[src/rtl/axil_pkg.sv]
// Shared AXI4-Lite definitions for the read initiator.
// Holds the read FSM state encoding, the RRESP codes and the AXI-Lite data width.
package axil_pkg;

   // The AXI-Lite data bus is one 32-bit word.
   localparam int AXIL_DATA_W = 32;

   // Read FSM state encoding.
   localparam logic [2:0] ST_IDLE  = 3'd0;
   localparam logic [2:0] ST_ADDR  = 3'd1;
   localparam logic [2:0] ST_DATA  = 3'd2;
   localparam logic [2:0] ST_RESP  = 3'd3;
   localparam logic [2:0] ST_FLUSH = 3'd4;

   typedef enum logic [2:0] {
      IDLE  = ST_IDLE,
      ADDR  = ST_ADDR,
      DATA  = ST_DATA,
      RESP  = ST_RESP,
      FLUSH = ST_FLUSH
   } state_t;

   // RRESP codes.
   localparam logic [1:0] OKAY   = 2'b00;
   localparam logic [1:0] EXOKAY = 2'b01;
   localparam logic [1:0] SLVERR = 2'b10;
   localparam logic [1:0] DECERR = 2'b11;

endpackage

[src/rtl/axil_timeout_cnt.sv]
// Data-phase timeout counter.
// Ports:
//   clk, rst_n : clock, synchronous active-low reset
//   clear      : zero the count (takes priority over enable)
//   enable     : advance the count by one this cycle
//   expire     : high in the cycle whose increment brings the count to
//                TIMEOUT_CYCLES; tied low when TIMEOUT_CYCLES = 0
module axil_timeout_cnt
   import axil_pkg::*;
#(
   parameter int TIMEOUT_CYCLES = 256
) (
   input  logic clk,
   input  logic rst_n,
   input  logic clear,
   input  logic enable,
   output logic expire
);

   localparam int CW = (TIMEOUT_CYCLES > 0) ? $clog2(TIMEOUT_CYCLES + 1) : 1;
   localparam logic [CW-1:0] LAST = CW'((TIMEOUT_CYCLES > 0) ? TIMEOUT_CYCLES - 1 : 0);

   logic [CW-1:0] count;

   always_ff @(posedge clk) begin
      if (!rst_n) begin
         count <= '0;
      end else if (clear) begin
         count <= '0;
      end else if (enable && (TIMEOUT_CYCLES != 0)) begin
         count <= count + CW'(1);
      end
   end

   // Expire is flagged by the increment that would reach the limit, so the
   // caller sees exactly TIMEOUT_CYCLES enabled cycles before it fires.
   generate
      if (TIMEOUT_CYCLES == 0) begin : g_no_timeout
         assign expire = 1'b0;
      end else begin : g_timeout
         assign expire = enable && !clear && (count == LAST);
      end
   endgenerate

endmodule

[src/rtl/user_maxil_device.sv]
// AXI4-Lite read initiator. Takes single-word read commands on a valid/ready
// command port, runs the AR and R channels, and returns data/response on a
// valid/ready result port. A data-phase timeout answers for silent slaves.
// Handshakes: a transfer happens on a rising edge where valid and ready are
// both high; a valid is never withdrawn and its payload never changes until
// that transfer.
// Ports:
//   user_maxil_clk, user_maxil_rst_n    : clock, synchronous active-low reset
//   cmd_valid/cmd_ready/cmd_addr        : read command from user logic
//   rsp_valid/rsp_ready/rsp_data/
//   rsp_resp/rsp_timeout                : read result to user logic
//   user_port_ar*                       : AXI-Lite read address channel
//   user_port_r*                        : AXI-Lite read data channel
//   dbg_state                           : current FSM state (axil_pkg encoding)
module user_maxil_device
   import axil_pkg::*;
#(
   parameter int ADDR_WIDTH     = 32,
   parameter int DATA_WIDTH     = 32,
   parameter int TIMEOUT_CYCLES = 256
) (
   input  logic                  user_maxil_clk,
   input  logic                  user_maxil_rst_n,
   input  logic                  cmd_valid,
   output logic                  cmd_ready,
   input  logic [ADDR_WIDTH-1:0] cmd_addr,
   output logic                  rsp_valid,
   input  logic                  rsp_ready,
   output logic [DATA_WIDTH-1:0] rsp_data,
   output logic [1:0]            rsp_resp,
   output logic                  rsp_timeout,
   output logic                  user_port_arvalid,
   input  logic                  user_port_arready,
   output logic [ADDR_WIDTH-1:0] user_port_araddr,
   output logic [2:0]            user_port_arprot,
   input  logic                  user_port_rvalid,
   output logic                  user_port_rready,
   input  logic [DATA_WIDTH-1:0] user_port_rdata,
   input  logic [1:0]            user_port_rresp,
   output logic [2:0]            dbg_state
);

   state_t                state, state_d;
   logic                  cmd_ready_d;
   logic                  arvalid_d, rready_d;
   logic [ADDR_WIDTH-1:0] araddr_d;
   logic                  rsp_valid_d, rsp_timeout_d;
   logic [DATA_WIDTH-1:0] rsp_data_d;
   logic [1:0]            rsp_resp_d;
   logic                  cnt_clear, cnt_enable, cnt_expire;

   axil_timeout_cnt #(
      .TIMEOUT_CYCLES (TIMEOUT_CYCLES)
   ) u_timeout (
      .clk    (user_maxil_clk),
      .rst_n  (user_maxil_rst_n),
      .clear  (cnt_clear),
      .enable (cnt_enable),
      .expire (cnt_expire)
   );

   assign user_port_arprot = 3'b000;
   assign dbg_state        = state;

   always_ff @(posedge user_maxil_clk) begin
      if (!user_maxil_rst_n) begin
         state             <= IDLE;
         cmd_ready         <= 1'b0;
         user_port_arvalid <= 1'b0;
         user_port_araddr  <= '0;
         user_port_rready  <= 1'b0;
         rsp_valid         <= 1'b0;
         rsp_data          <= '0;
         rsp_resp          <= OKAY;
         rsp_timeout       <= 1'b0;
      end else begin
         state             <= state_d;
         cmd_ready         <= cmd_ready_d;
         user_port_arvalid <= arvalid_d;
         user_port_araddr  <= araddr_d;
         user_port_rready  <= rready_d;
         rsp_valid         <= rsp_valid_d;
         rsp_data          <= rsp_data_d;
         rsp_resp          <= rsp_resp_d;
         rsp_timeout       <= rsp_timeout_d;
      end
   end

   always_comb begin
      state_d       = state;
      arvalid_d     = user_port_arvalid;
      araddr_d      = user_port_araddr;
      rready_d      = user_port_rready;
      rsp_valid_d   = rsp_valid;
      rsp_data_d    = rsp_data;
      rsp_resp_d    = rsp_resp;
      rsp_timeout_d = rsp_timeout;
      cnt_clear     = 1'b0;
      cnt_enable    = 1'b0;

      case (state)
         IDLE: begin
            // cmd_ready is still low for the first cycle out of reset.
            if (cmd_valid && cmd_ready) begin
               araddr_d  = {cmd_addr[ADDR_WIDTH-1:2], 2'b00};
               arvalid_d = 1'b1;
               state_d   = ADDR;
            end
         end
         ADDR: begin
            if (user_port_arready) begin
               arvalid_d = 1'b0;
               rready_d  = 1'b1;
               cnt_clear = 1'b1;
               state_d   = DATA;
            end
         end
         DATA: begin
            // The counter only runs on cycles without rvalid, so a response
            // arriving in the expiring cycle wins over the timeout.
            if (user_port_rvalid) begin
               rsp_data_d    = user_port_rdata;
               rsp_resp_d    = user_port_rresp;
               rsp_timeout_d = 1'b0;
               rready_d      = 1'b0;
               rsp_valid_d   = 1'b1;
               state_d       = RESP;
            end else begin
               cnt_enable = 1'b1;
               if (cnt_expire) begin
                  rsp_data_d    = '0;
                  rsp_resp_d    = SLVERR;
                  rsp_timeout_d = 1'b1;
                  rsp_valid_d   = 1'b1;
                  state_d       = FLUSH;
               end
            end
         end
         RESP: begin
            if (rsp_ready) begin
               rsp_valid_d = 1'b0;
               state_d     = IDLE;
            end
         end
         FLUSH: begin
            // Result delivery and absorbing the late R beat finish
            // independently; each register doubles as its own pending flag.
            if (rsp_ready) begin
               rsp_valid_d = 1'b0;
            end
            if (user_port_rvalid) begin
               rready_d = 1'b0;
            end
            if (!rsp_valid_d && !rready_d) begin
               state_d = IDLE;
            end
         end
         default: begin
            state_d = IDLE;
         end
      endcase

      cmd_ready_d = (state_d == IDLE);
   end

endmodule

[config.mk]
export PLATFORM = asap7
export DESIGN_NAME = user_maxil_device
export DESIGN_NICKNAME = d
export VERILOG_FILES = /design/src/rtl/axil_pkg.sv /design/src/rtl/axil_timeout_cnt.sv /design/src/rtl/user_maxil_device.sv
export SDC_FILE = /design/constraint.sdc
export NUM_CORES = 1
export LEC_CHECK = 0
export ABC_AREA = 1
export BUFFER_PORTS_ARGS = -buffer_cell BUFx2_ASAP7_75t_R
export CAP_MARGIN = 10
export CORE_UTILIZATION = 45
export CORNER = BC
export DETAILED_ROUTE_END_ITERATION = 8
export PLACE_DENSITY = 0.76
export SYNTH_ARGS = -nofsm -noshare
export SYNTH_HDL_FRONTEND = slang
export SYNTH_SLANG_ARGS = --single-unit
[constraint.sdc]
# times in ps, capacitances in fF
create_clock -name user_maxil_clk -period 160 [get_ports user_maxil_clk]
set_input_delay 24 -clock user_maxil_clk [delete_from_list [all_inputs] [get_ports user_maxil_clk]]
set_output_delay 24 -clock user_maxil_clk [all_outputs]
set_load 2 [all_outputs]
==> flow_summary.toml, run 1 <==
[cells_and_area]
seqCellArea_um2 = 23.6
final_core_util_pct = 65.2
layout-drive-gt1-share_pct = 51.7
finalNetCount = 752
syn2layout_area_growth_pct = 40.2
final_cell_mix = "207 x BUFx2, 84 x INVx1, 81 x DFFHQNx1, 64 x OA21x2, 47 x NAND2x1"
layout_commonest_cell = "BUFx2"
antennaDiodeCount = 0
multiInputGateArea_um2 = 25.8
final_area_um2 = 77.6
fillers = 579

[logic_synthesis]
yosys_warnings = 1
netlist.area_leader.share_pct = 42.7
synth_compound_area_share_pct = 29.8
ys_seq_area_share_pct = 42.7
synth_seq_cells = 81
yosys.area_share.xor_xnor_pct = 0
synth_comb_area_leader = "compound AO/OA/AOI/OAI gates"
synth-adder-area-share_pct = 0
synth_top_area_cell = "DFFHQNx1"
syn_area_per_cell_um2 = 0.125
syn-cell-area_um2 = 55.3
yosys.area_share.simple_pct = 15.8
syn_inst = 442
ys_top_cells_by_area = "DFFHQNx1 43%, OA21x2 12%, AOI21x1 8.9%, NAND2x1 7.7%, OAI21x1 7.6%"
synth_cell_types = 25

[worst_setup_path]
crit_required_ps = 200
crit_family = "simple AND/OR/NAND/NOR gates"
crit_path_start_kind = "flop"
slowest_stage = "DFFHQNx1"
end_kind = "flop"
cp_cell_sequence = "NAND2x1 -> NOR2x2 -> NAND2x2 -> INVx3 -> NAND2x2 -> AND2x2 -> OA21x2"
arrival_ps = 202
worstSetupPathType = "reg2reg"
slowest_delay_ps = 48
reg2reg_slack_ps = -2
crit_path_max_fanout = 4
crit_buf_inv = 1
path_common_cell = "NAND2x2"

[outcome]
outcome = "complete, but fails checks"
violations = "negative setup slack"

[sta]
fin_crit_ps = 162
hold_violations = 0
worst_pin_slew_ps = 59.6
fin_ws_ps = -2.21
max_slew_margin_pct = 81.4
skew_ps = 2.42
fmax_mhz = 6160
setup-violations-final = 20
final.period_utilization_pct = 101
grt_setup_unrepaired = "true"
drv_slew = 0

[detailed_routing]
dr.first_iter.drc_count = 62
vias = 4529
drt-pass1-iter-count = 2
postRouteAntennaNets = 0
wl_per_cell_um = 1.62
wl_um = 1240
drcViolationCount = 0
post_drt_via_cell_ratio = 5.94

[pwr]
power_density_nw_per_um2 = 26300
p_leak_uw = 0.0513
ir_worst_vdd_mv = 16.0

[clock_network]
clock_path_buffers = 2
clk_latency_ps = 47
cts-root-buf = "BUFx4"
clock-sinks = 81
cts_tree = "done"
htree_levels = 3
clkTransAtPathRegs_ps = 17
cts-buffers-inserted = 9

[placed_design]
postPlaceCellArea_um2 = 70.0
place_hpwl_um = 902
place_congestion = 0.525
port_buffers = 141

[global_routing]
grt.total_usage_pct = 8.72
grt_max_degree = 28
grt_pass1_wl_um = 1910
grt_pass1_vias = 4484
overflow = 0

[floorplanning]
die_area_um2 = 171
die_h_um = 13.1
num_rows = 40
pin_count = 149
core_um2 = 119
chipWidth_um = 13.1
initial_core_util_pct = 46.5

[flow_run]
cap_violations = 0

[min_path]
min_path_type = "in2reg"
-- through the flow --
step / worst slack [ps] / hold slack, ps / total power (uW) / setup TNS (ps) / instances
after floorplan: -14.2 / 26.8 / 1370 / -490 / 446
after global placement: -6.49 / 36.2 / 1560 / -43.8 / 678
after detailed placement: -9.92 / 36.9 / 1570 / -114 / 678
after CTS: -1.39 / 0.0356 / 2020 / -5.26 / 753
after global routing: -8.37 / 0.691 / 2100 / -259 / 763
final: -2.21 / 3.09 / 2040 / -16.0 / 763
-- logic make-up after synthesis --
kind of cell,count (synthesis)
AND/OR/NAND/NOR,91
AO/OA/AOI/OAI,149
buffers and inverters,120
flip-flops,81
other,1
-- report_power, final --
group | switching (uW) | internal (uW)
registers | 26.1 | 903
logic | 356 | 322
clock network | 243 | 188
total | 625 | 1410
-- state kept, by name, indices dropped and copies added (netlist names), 2 cells and up --
signal            flops
rsp_data             32
user_port_araddr     30
u_timeout.count       9
dbg_state             3
rsp_resp              2
-- final timing paths --
path / from / to / cells past startpoint
setup / recovery: dbg_state[2]$_SDFF_PN0_ / u_timeout.count[8]$_SDFFE_PP0P_ / 7
hold / removal: user_port_rdata[17] / rsp_data[17]$_SDFFE_PN0P_ / 4
setup reg to reg: dbg_state[2]$_SDFF_PN0_ / u_timeout.count[8]$_SDFFE_PP0P_ / 7
hold reg to reg: rsp_resp[1]$_SDFFE_PN0P_ / rsp_resp[1]$_SDFFE_PN0P_ / 1
-- routing by layer --
layer / up-vias / track usage (%) / routed length, um
M7: - / 0 / 0
M6: 0 / 0 / 0
M5: 0 / 4.87 / 96
M4: 117 / 2.89 / 107
M3: 259 / 17.9 / 629
M2: 2309 / 17.1 / 405
M1: 1844 / - / -
-- cell type report --
type / instances / area share, %
inverters: 91 / 5.41
multi-input cells: 240 / 33.3
tie cells: 5 / 0.282
flip-flops and latches: 81 / 30.4
well taps: 80 / 3.01
clock buffers: 14 / 1.77
repair buffers: 252 / 25.8
-- Yosys cell counts (all sizes together) --
master / n
BUF: 29
NAND3: 3
INV: 91
AOI21: 42
OR3: 1
AO21: 2
AND3: 9
OAI21: 36
AOI211: 1
TIELO: 1
AO22: 1
OA21: 64
NOR3: 3
AND2: 3
AOI22: 1
NAND2: 52
OAI22: 1
OA211: 1
DFFHQN: 81
NOR2: 20
-- tightest hold or removal path, cell delays in order --
cell     delay, ps
BUFx2           10
BUFx2           12
NAND2x1          8
AOI21x1          7
-- repair_timing --
item | in CTS | in global routing
pin swaps | 6 | 9
setup buffers | 2 | 3
resized for setup | 10 | 16
cloned | 0 | 0
hold buffers | 59 | 7
setup endpoints to repair | 43 | 54
endpoints found under the hold margin | 59 | 7
(Power assumes the default switching activity.)
==> run 2, diff against run 1 <==
--- a/config.mk
+++ b/config.mk
@@ -5,13 +5,12 @@
 export SDC_FILE = /design/constraint.sdc
 export NUM_CORES = 1
 export LEC_CHECK = 0
-export ABC_AREA = 1
 export BUFFER_PORTS_ARGS = -buffer_cell BUFx2_ASAP7_75t_R
 export CAP_MARGIN = 10
 export CORE_UTILIZATION = 45
 export CORNER = BC
 export DETAILED_ROUTE_END_ITERATION = 8
-export PLACE_DENSITY = 0.76
+export PLACE_DENSITY = 0.78
 export SYNTH_ARGS = -nofsm -noshare
 export SYNTH_HDL_FRONTEND = slang
 export SYNTH_SLANG_ARGS = --single-unit
==> flow_summary.toml, run 2 <==
[outcome]
outcome = "complete, but fails checks"
violations = "negative setup slack"

[logic_synthesis]
synthArstFlopShare_pct = 0
syn_area_per_cell_um2 = 0.132
yosys.area_share.simple_pct = 14.0
synth_compound_area_share_pct = 21.1
ys_seq_area_share_pct = 51.0
synth_comb_area_leader = "compound AO/OA/AOI/OAI gates"
syn_inst = 350
yosys_warnings = 1
yosys.area_share.xor_xnor_pct = 1.39
synth_seq_cells = 81
syn-cell-area_um2 = 46.3
ys_top_cells_by_area = "DFFHQNx1 51%, AO32x1 8.3%, OA211x2 7.8%, INVx1 7.4%, NAND2x1 7.0%"
synth-adder-area-share_pct = 0
netlist.area_leader.share_pct = 51.0
synth_common_cells = "81 x DFFHQNx1, 78 x INVx1, 37 x NAND2x1, 33 x AO32x1, 31 x OA211x2"
synth_top_area_cell = "DFFHQNx1"
synth_cell_types = 28
yosysMostFrequentCell = "DFFHQNx1"
ys.flop_type = "DFFHQNx1"

[floorplanning]
core_um2 = 101
pin_count = 149
initial_core_util_pct = 45.9
die_area_um2 = 147
num_rows = 37
die_h_um = 12.1
chipWidth_um = 12.1

[clock_network]
clock_path_buffers = 2
cts-root-buf = "BUFx2"
clkTransAtPathRegs_ps = 31
cts_tree = "done"
htree_levels = 3
clock-sinks = 81
cts-buffers-inserted = 9
clk_latency_ps = 49

[worst_setup_path]
arrival_ps = 229
worstSetupPathType = "reg2reg"
end_kind = "flop"
crit_path_max_fanout = 5
reg2reg_slack_ps = -28
crit_required_ps = 201
crit_path_start_kind = "flop"
r2r_start = "dbg_state[1]$_SDFF_PN0_"
setup.worst_path.start = "dbg_state[1]$_SDFF_PN0_"

[sta]
fin_ws_ps = -28.0
worst_pin_slew_ps = 51.7
max_slew_margin_pct = 83.8
setup-violations-final = 80
fmax_mhz = 5320
fin_crit_ps = 188
skew_ps = 3.99
final.period_utilization_pct = 118
drv_slew = 0
hold_violations = 0
holdWs_ps = 3.78
grt_setup_unrepaired = "true"

[pwr]
p_leak_uw = 0.0513
p_total_uw = 2120
power_density_nw_per_um2 = 28600
ir_worst_vdd_mv = 12.4

[detailed_routing]
vias = 4391
wl_m4_um = 116
dr_wl_m3_um = 630
wl_um = 1260
dr.first_iter.drc_count = 81
wl_per_cell_um = 1.78
drcViolationCount = 0
drt-pass1-iter-count = 4
post_drt_via_cell_ratio = 6.19
m2_length_um = 414
postRouteAntennaNets = 0

[cells_and_area]
finalNetCount = 702
fillers = 437
largest_reg_flops = 32
final_cell_mix = "249 x BUFx2, 79 x DFFHQNx1, 76 x INVx1, 33 x AO32x1, 32 x BUFx3"
seqCellArea_um2 = 23.6
antennaDiodeCount = 0
multiInputGateArea_um2 = 18.9
final_core_util_pct = 73.5
layout_commonest_cell = "BUFx2"
layout-drive-gt1-share_pct = 62.5
largest_registers = "rsp_data: 32 flops, user_port_araddr: 30 flops, u_timeout.count: 9 flops"
regMostFlops = "rsp_data"
syn2layout_area_growth_pct = 60.3
instances_no_fill = 709

[global_routing]
grt_pass1_vias = 4410
grt.total_usage_pct = 10.4
grt_pass1_wl_um = 2010
overflow = 0
grt_max_degree = 59

[placed_design]
place_hpwl_um = 777
place_congestion = 0.522
port_buffers = 141
dp_cells = 573

[min_path]
min_path_type = "in2reg"
min_from = "cmd_addr[4]"

[flow_run]
cap_violations = 0
==> run 2: area by class of cell <==
cell class              instances  share of cell area, %
clock buffers                  12                   1.95
clock inverters                 4                  0.491
inverters                      79                   4.74
multi-input cells             161                   25.5
flip-flops and latches         81                   31.9
well taps                      74                   2.91
tie cells                       5                  0.295
repair buffers                293                   32.2
==> run 2: timing repair <==
| action | CTS | global route |
|---|---|---|
| endpoints found under the hold margin | 65 | 3 |
| setup buffers | 8 | 7 |
| pin swaps | 17 | 8 |
| gates cloned | 6 | 2 |
| resized for setup | 35 | 12 |
| endpoints found under the setup margin | 75 | 83 |
| hold buffers | 97 | 3 |
==> run 2: through the flow <==
stage          TNS [ps]  setup WS, ps  instance area (um2)
6_report          -1232         -28.0                 74.2
5_1_grt           -1538         -33.7                 74.2
4_1_cts            -964         -24.2                 72.8
3_5_place_dp      -1113         -19.6                 61.1
3_3_place_gp      -1023         -18.2                 61.1
2_1_floorplan     -1746         -36.8                 48.5
==> run 2: path summary, 6_finish.rpt <==
| path | depth (start not counted) | to |
|---|---|---|
| max | 5 | u_timeout.count[6]$_SDFFE_PP0P_ |
| min | 3 | user_port_araddr[4]$_SDFFE_PN0P_ |
| max reg2reg | 5 | u_timeout.count[6]$_SDFFE_PP0P_ |
| min reg2reg | 1 | user_port_arvalid$_SDFFE_PN0P_ |
==> run 2: power breakdown <==
part / total (uW) / internal [uW] / switching (uW)
Combinational: 650 / 371 / 279
Clock: 527 / 235 / 292
Sequential: 944 / 881 / 62.6
==> run 2: metal layers <==
layer  track usage (%)  share of wire (%)
M2                20.5                 33
M3                22.0                 50
M4                3.49                9.2
M5                5.06                7.9
M6                   0                  0
M7                   0                  0
==> run 2: cells by family (layout without fill, tap and decap cells) <==
logic type | count (synthesis) | count (layout)
AOI/OAI and AO/OA | 86 | 86
DFF | 81 | 81
buffers and inverters | 107 | 388
xor gates and xnor gates | 4 | 4
and+or+nand+nor | 71 | 71
other | 1 | 5
==> run 2: critical path, stage by stage, from the launching register on <==
cell,delay (ps)
DFFHQNx2,55
BUFx3,19
OR4x1,32
OR4x1,34
XOR2x2,26
AND2x2,14
==> run 3, diff against run 2 <==
--- a/config.mk
+++ b/config.mk
@@ -10,7 +10,7 @@
 export CORE_UTILIZATION = 45
 export CORNER = BC
 export DETAILED_ROUTE_END_ITERATION = 8
-export PLACE_DENSITY = 0.78
+export PLACE_DENSITY = 0.75
 export SYNTH_ARGS = -nofsm -noshare
 export SYNTH_HDL_FRONTEND = slang
 export SYNTH_SLANG_ARGS = --single-unit
==> constraint.sdc (replaced) <==
# times in ps, capacitances in fF
create_clock -name user_maxil_clk -period 200 [get_ports user_maxil_clk]
set_input_delay 30 -clock user_maxil_clk [delete_from_list [all_inputs] [get_ports user_maxil_clk]]
set_output_delay 30 -clock user_maxil_clk [all_outputs]
set_load 2 [all_outputs]
==> flow_summary.toml, run 3 (synthesis results as in run 2) <==
[outcome]
outcome = "finished, final reports clean"

[worst_setup_path]
reg2reg_slack_ps = 3
setup.worst_path.start = "u_timeout.count[3]$_SDFFE_PP0P_"
crit_path_start_kind = "flop"
worstReg2RegEnd = "rsp_data[3]$_SDFFE_PN0P_"
crit_path_max_fanout = 33
worstSetupPathType = "reg2reg"
end_kind = "flop"
reg2regPathDepth = 5
crit_required_ps = 249
arrival_ps = 246
r2r_start = "u_timeout.count[3]$_SDFFE_PP0P_"

[detailed_routing]
postRouteAntennaNets = 0
wl_um = 1060
wl_per_cell_um = 1.67
post_drt_via_cell_ratio = 6.11
vias = 3904
drcViolationCount = 0
dr.first_iter.drc_count = 96
drt-pass1-iter-count = 4

[sta]
worst_pin_slew_ps = 54.8
skew_ps = 4.94
fmax_mhz = 5070
drv_slew = 0
hold_violations = 0
grt_setup_unrepaired = "false"
max_slew_margin_pct = 82.9
setup-violations-final = 0
final.period_utilization_pct = 98.6
fin_crit_ps = 197
final.setup.tns_ps = 0

[floorplanning]
chipWidth_um = 12.1
initial_core_util_pct = 45.9
num_rows = 37
die_area_um2 = 147
die_h_um = 12.1
core_um2 = 101
pin_count = 149

[min_path]
min_path_type = "in2reg"
min_delay_path_depth = 3
min_from = "user_port_rdata[9]"
min_delay_worst_endpoint = "rsp_data[9]$_SDFFE_PN0P_"

[clock_network]
cts-root-buf = "BUFx2"
clkTransAtPathRegs_ps = 32
htree_levels = 3
clock-sinks = 81
cts_tree = "done"
clock_path_buffers = 2
cts-buffers-inserted = 9
clk_latency_ps = 49
post_cts.repair.setup_buffers = 0

[cells_and_area]
antennaDiodeCount = 0
largest_reg_flops = 32
largest_registers = "rsp_data: 32 flops, user_port_araddr: 30 flops, u_timeout.count: 9 flops"
final_cell_mix = "214 x BUFx2, 81 x DFFHQNx1, 77 x INVx1, 37 x NAND2x1, 33 x AO32x1"
layout_commonest_cell = "BUFx2"
instances_no_fill = 639
syn2layout_area_growth_pct = 40.4
finalNetCount = 632
regMostFlops = "rsp_data"
layout-drive-gt1-share_pct = 51.5
final_area_um2 = 65.0

[pwr]
ir_worst_vdd_mv = 9.73
p_leak_uw = 0.0403
power_density_nw_per_um2 = 23300

[global_routing]
grt.total_usage_pct = 9.03
overflow = 0
grt_pass1_vias = 3825
grt_pass1_wl_um = 1750
grt_max_degree = 42

[flow_run]
cap_violations = 0

[placed_design]
postPlaceCellArea_um2 = 58.4
place_congestion = 0.529
port_buffers = 141
place_hpwl_um = 748
dp_cells = 559
[run 3: cell count changes in the layout (fill, tap and decap cells not counted), moves of 3 or more]
cell / delta
BUFx3: -17
NAND2x2: -30
BUFx6f: -8
BUFx2: -35
BUFx4: -3
BUFx12f: -6
NAND2x1: +30
[run 3: worst max path at each step]
stage                               endpoint  slack, ps  cells past startpoint
CTS                             dbg_state[1]          8                      3
finish              rsp_data[3]$_SDFFE_PN0P_          3                      5
global route                    dbg_state[1]       0.02                      3
global placement    rsp_data[3]$_SDFFE_PN0P_         12                      5
detailed placement  rsp_data[3]$_SDFFE_PN0P_         11                      5
floorplan           rsp_data[0]$_SDFFE_PN0P_          1                      6
[run 3: stage by stage]
step | hold slack [ps] | setup slack, ps | utilization (%) | power [uW]
floorplan | 35.2 | 1.08 | - | 1000
global placement | 36.2 | 12.1 | 57.9 | 1110
detailed placement | 36.5 | 11.1 | 57.9 | 1110
CTS | 2.97 | 7.61 | 64.4 | 1520
global route | 0.384 | 0.0240 | 64.4 | 1560
finish | 4.09 | 2.79 | 64.4 | 1510
[run 3: where the power goes]
group	switching, uW	total [uW]	internal (uW)
Sequential	37.2	742	704
Combinational	180	375	195
Clock	230	396	166
Total	447	1510	1070
[run 3: metal layers]
layer | global-route usage [%] | wire [um] | vias to the layer above | share of wire [%]
M4 | 3.82 | 117 | 88 | 11
M2 | 19.1 | 375 | 1966 | 35
M3 | 17.5 | 499 | 276 | 47
M5 | 4.09 | 71 | 0 | 6.7
M6 | 0 | 0 | 0 | 0
M7 | 0 | 0 | - | 0
M1 | - | - | 1574 | -
[run 3: cell type report]
class                      instances  area [um2]
clock inverter                     4       0.569
multi-input combinational        161        16.9
fill                             498        35.9
sequential                        81        23.6
tie                                5       0.219
tap                               74        2.16
timing repair buffer             223        16.7
inverter                          79        3.48
clock buffer                      12        1.33
[run 3: repair_timing]
action / 4_1_cts / 5_1_grt
endpoints found under the hold margin: 64 / 0
resized for setup: 0 / 0
hold buffers: 64 / 0
[run 3: worst max-delay path, stage by stage, from the launching register on]
cell and delay (ps):
DFFHQNx1 44, OR4x1 37, OR3x2 28, AO21x2 21, AND2x4 22, AO32x1 33
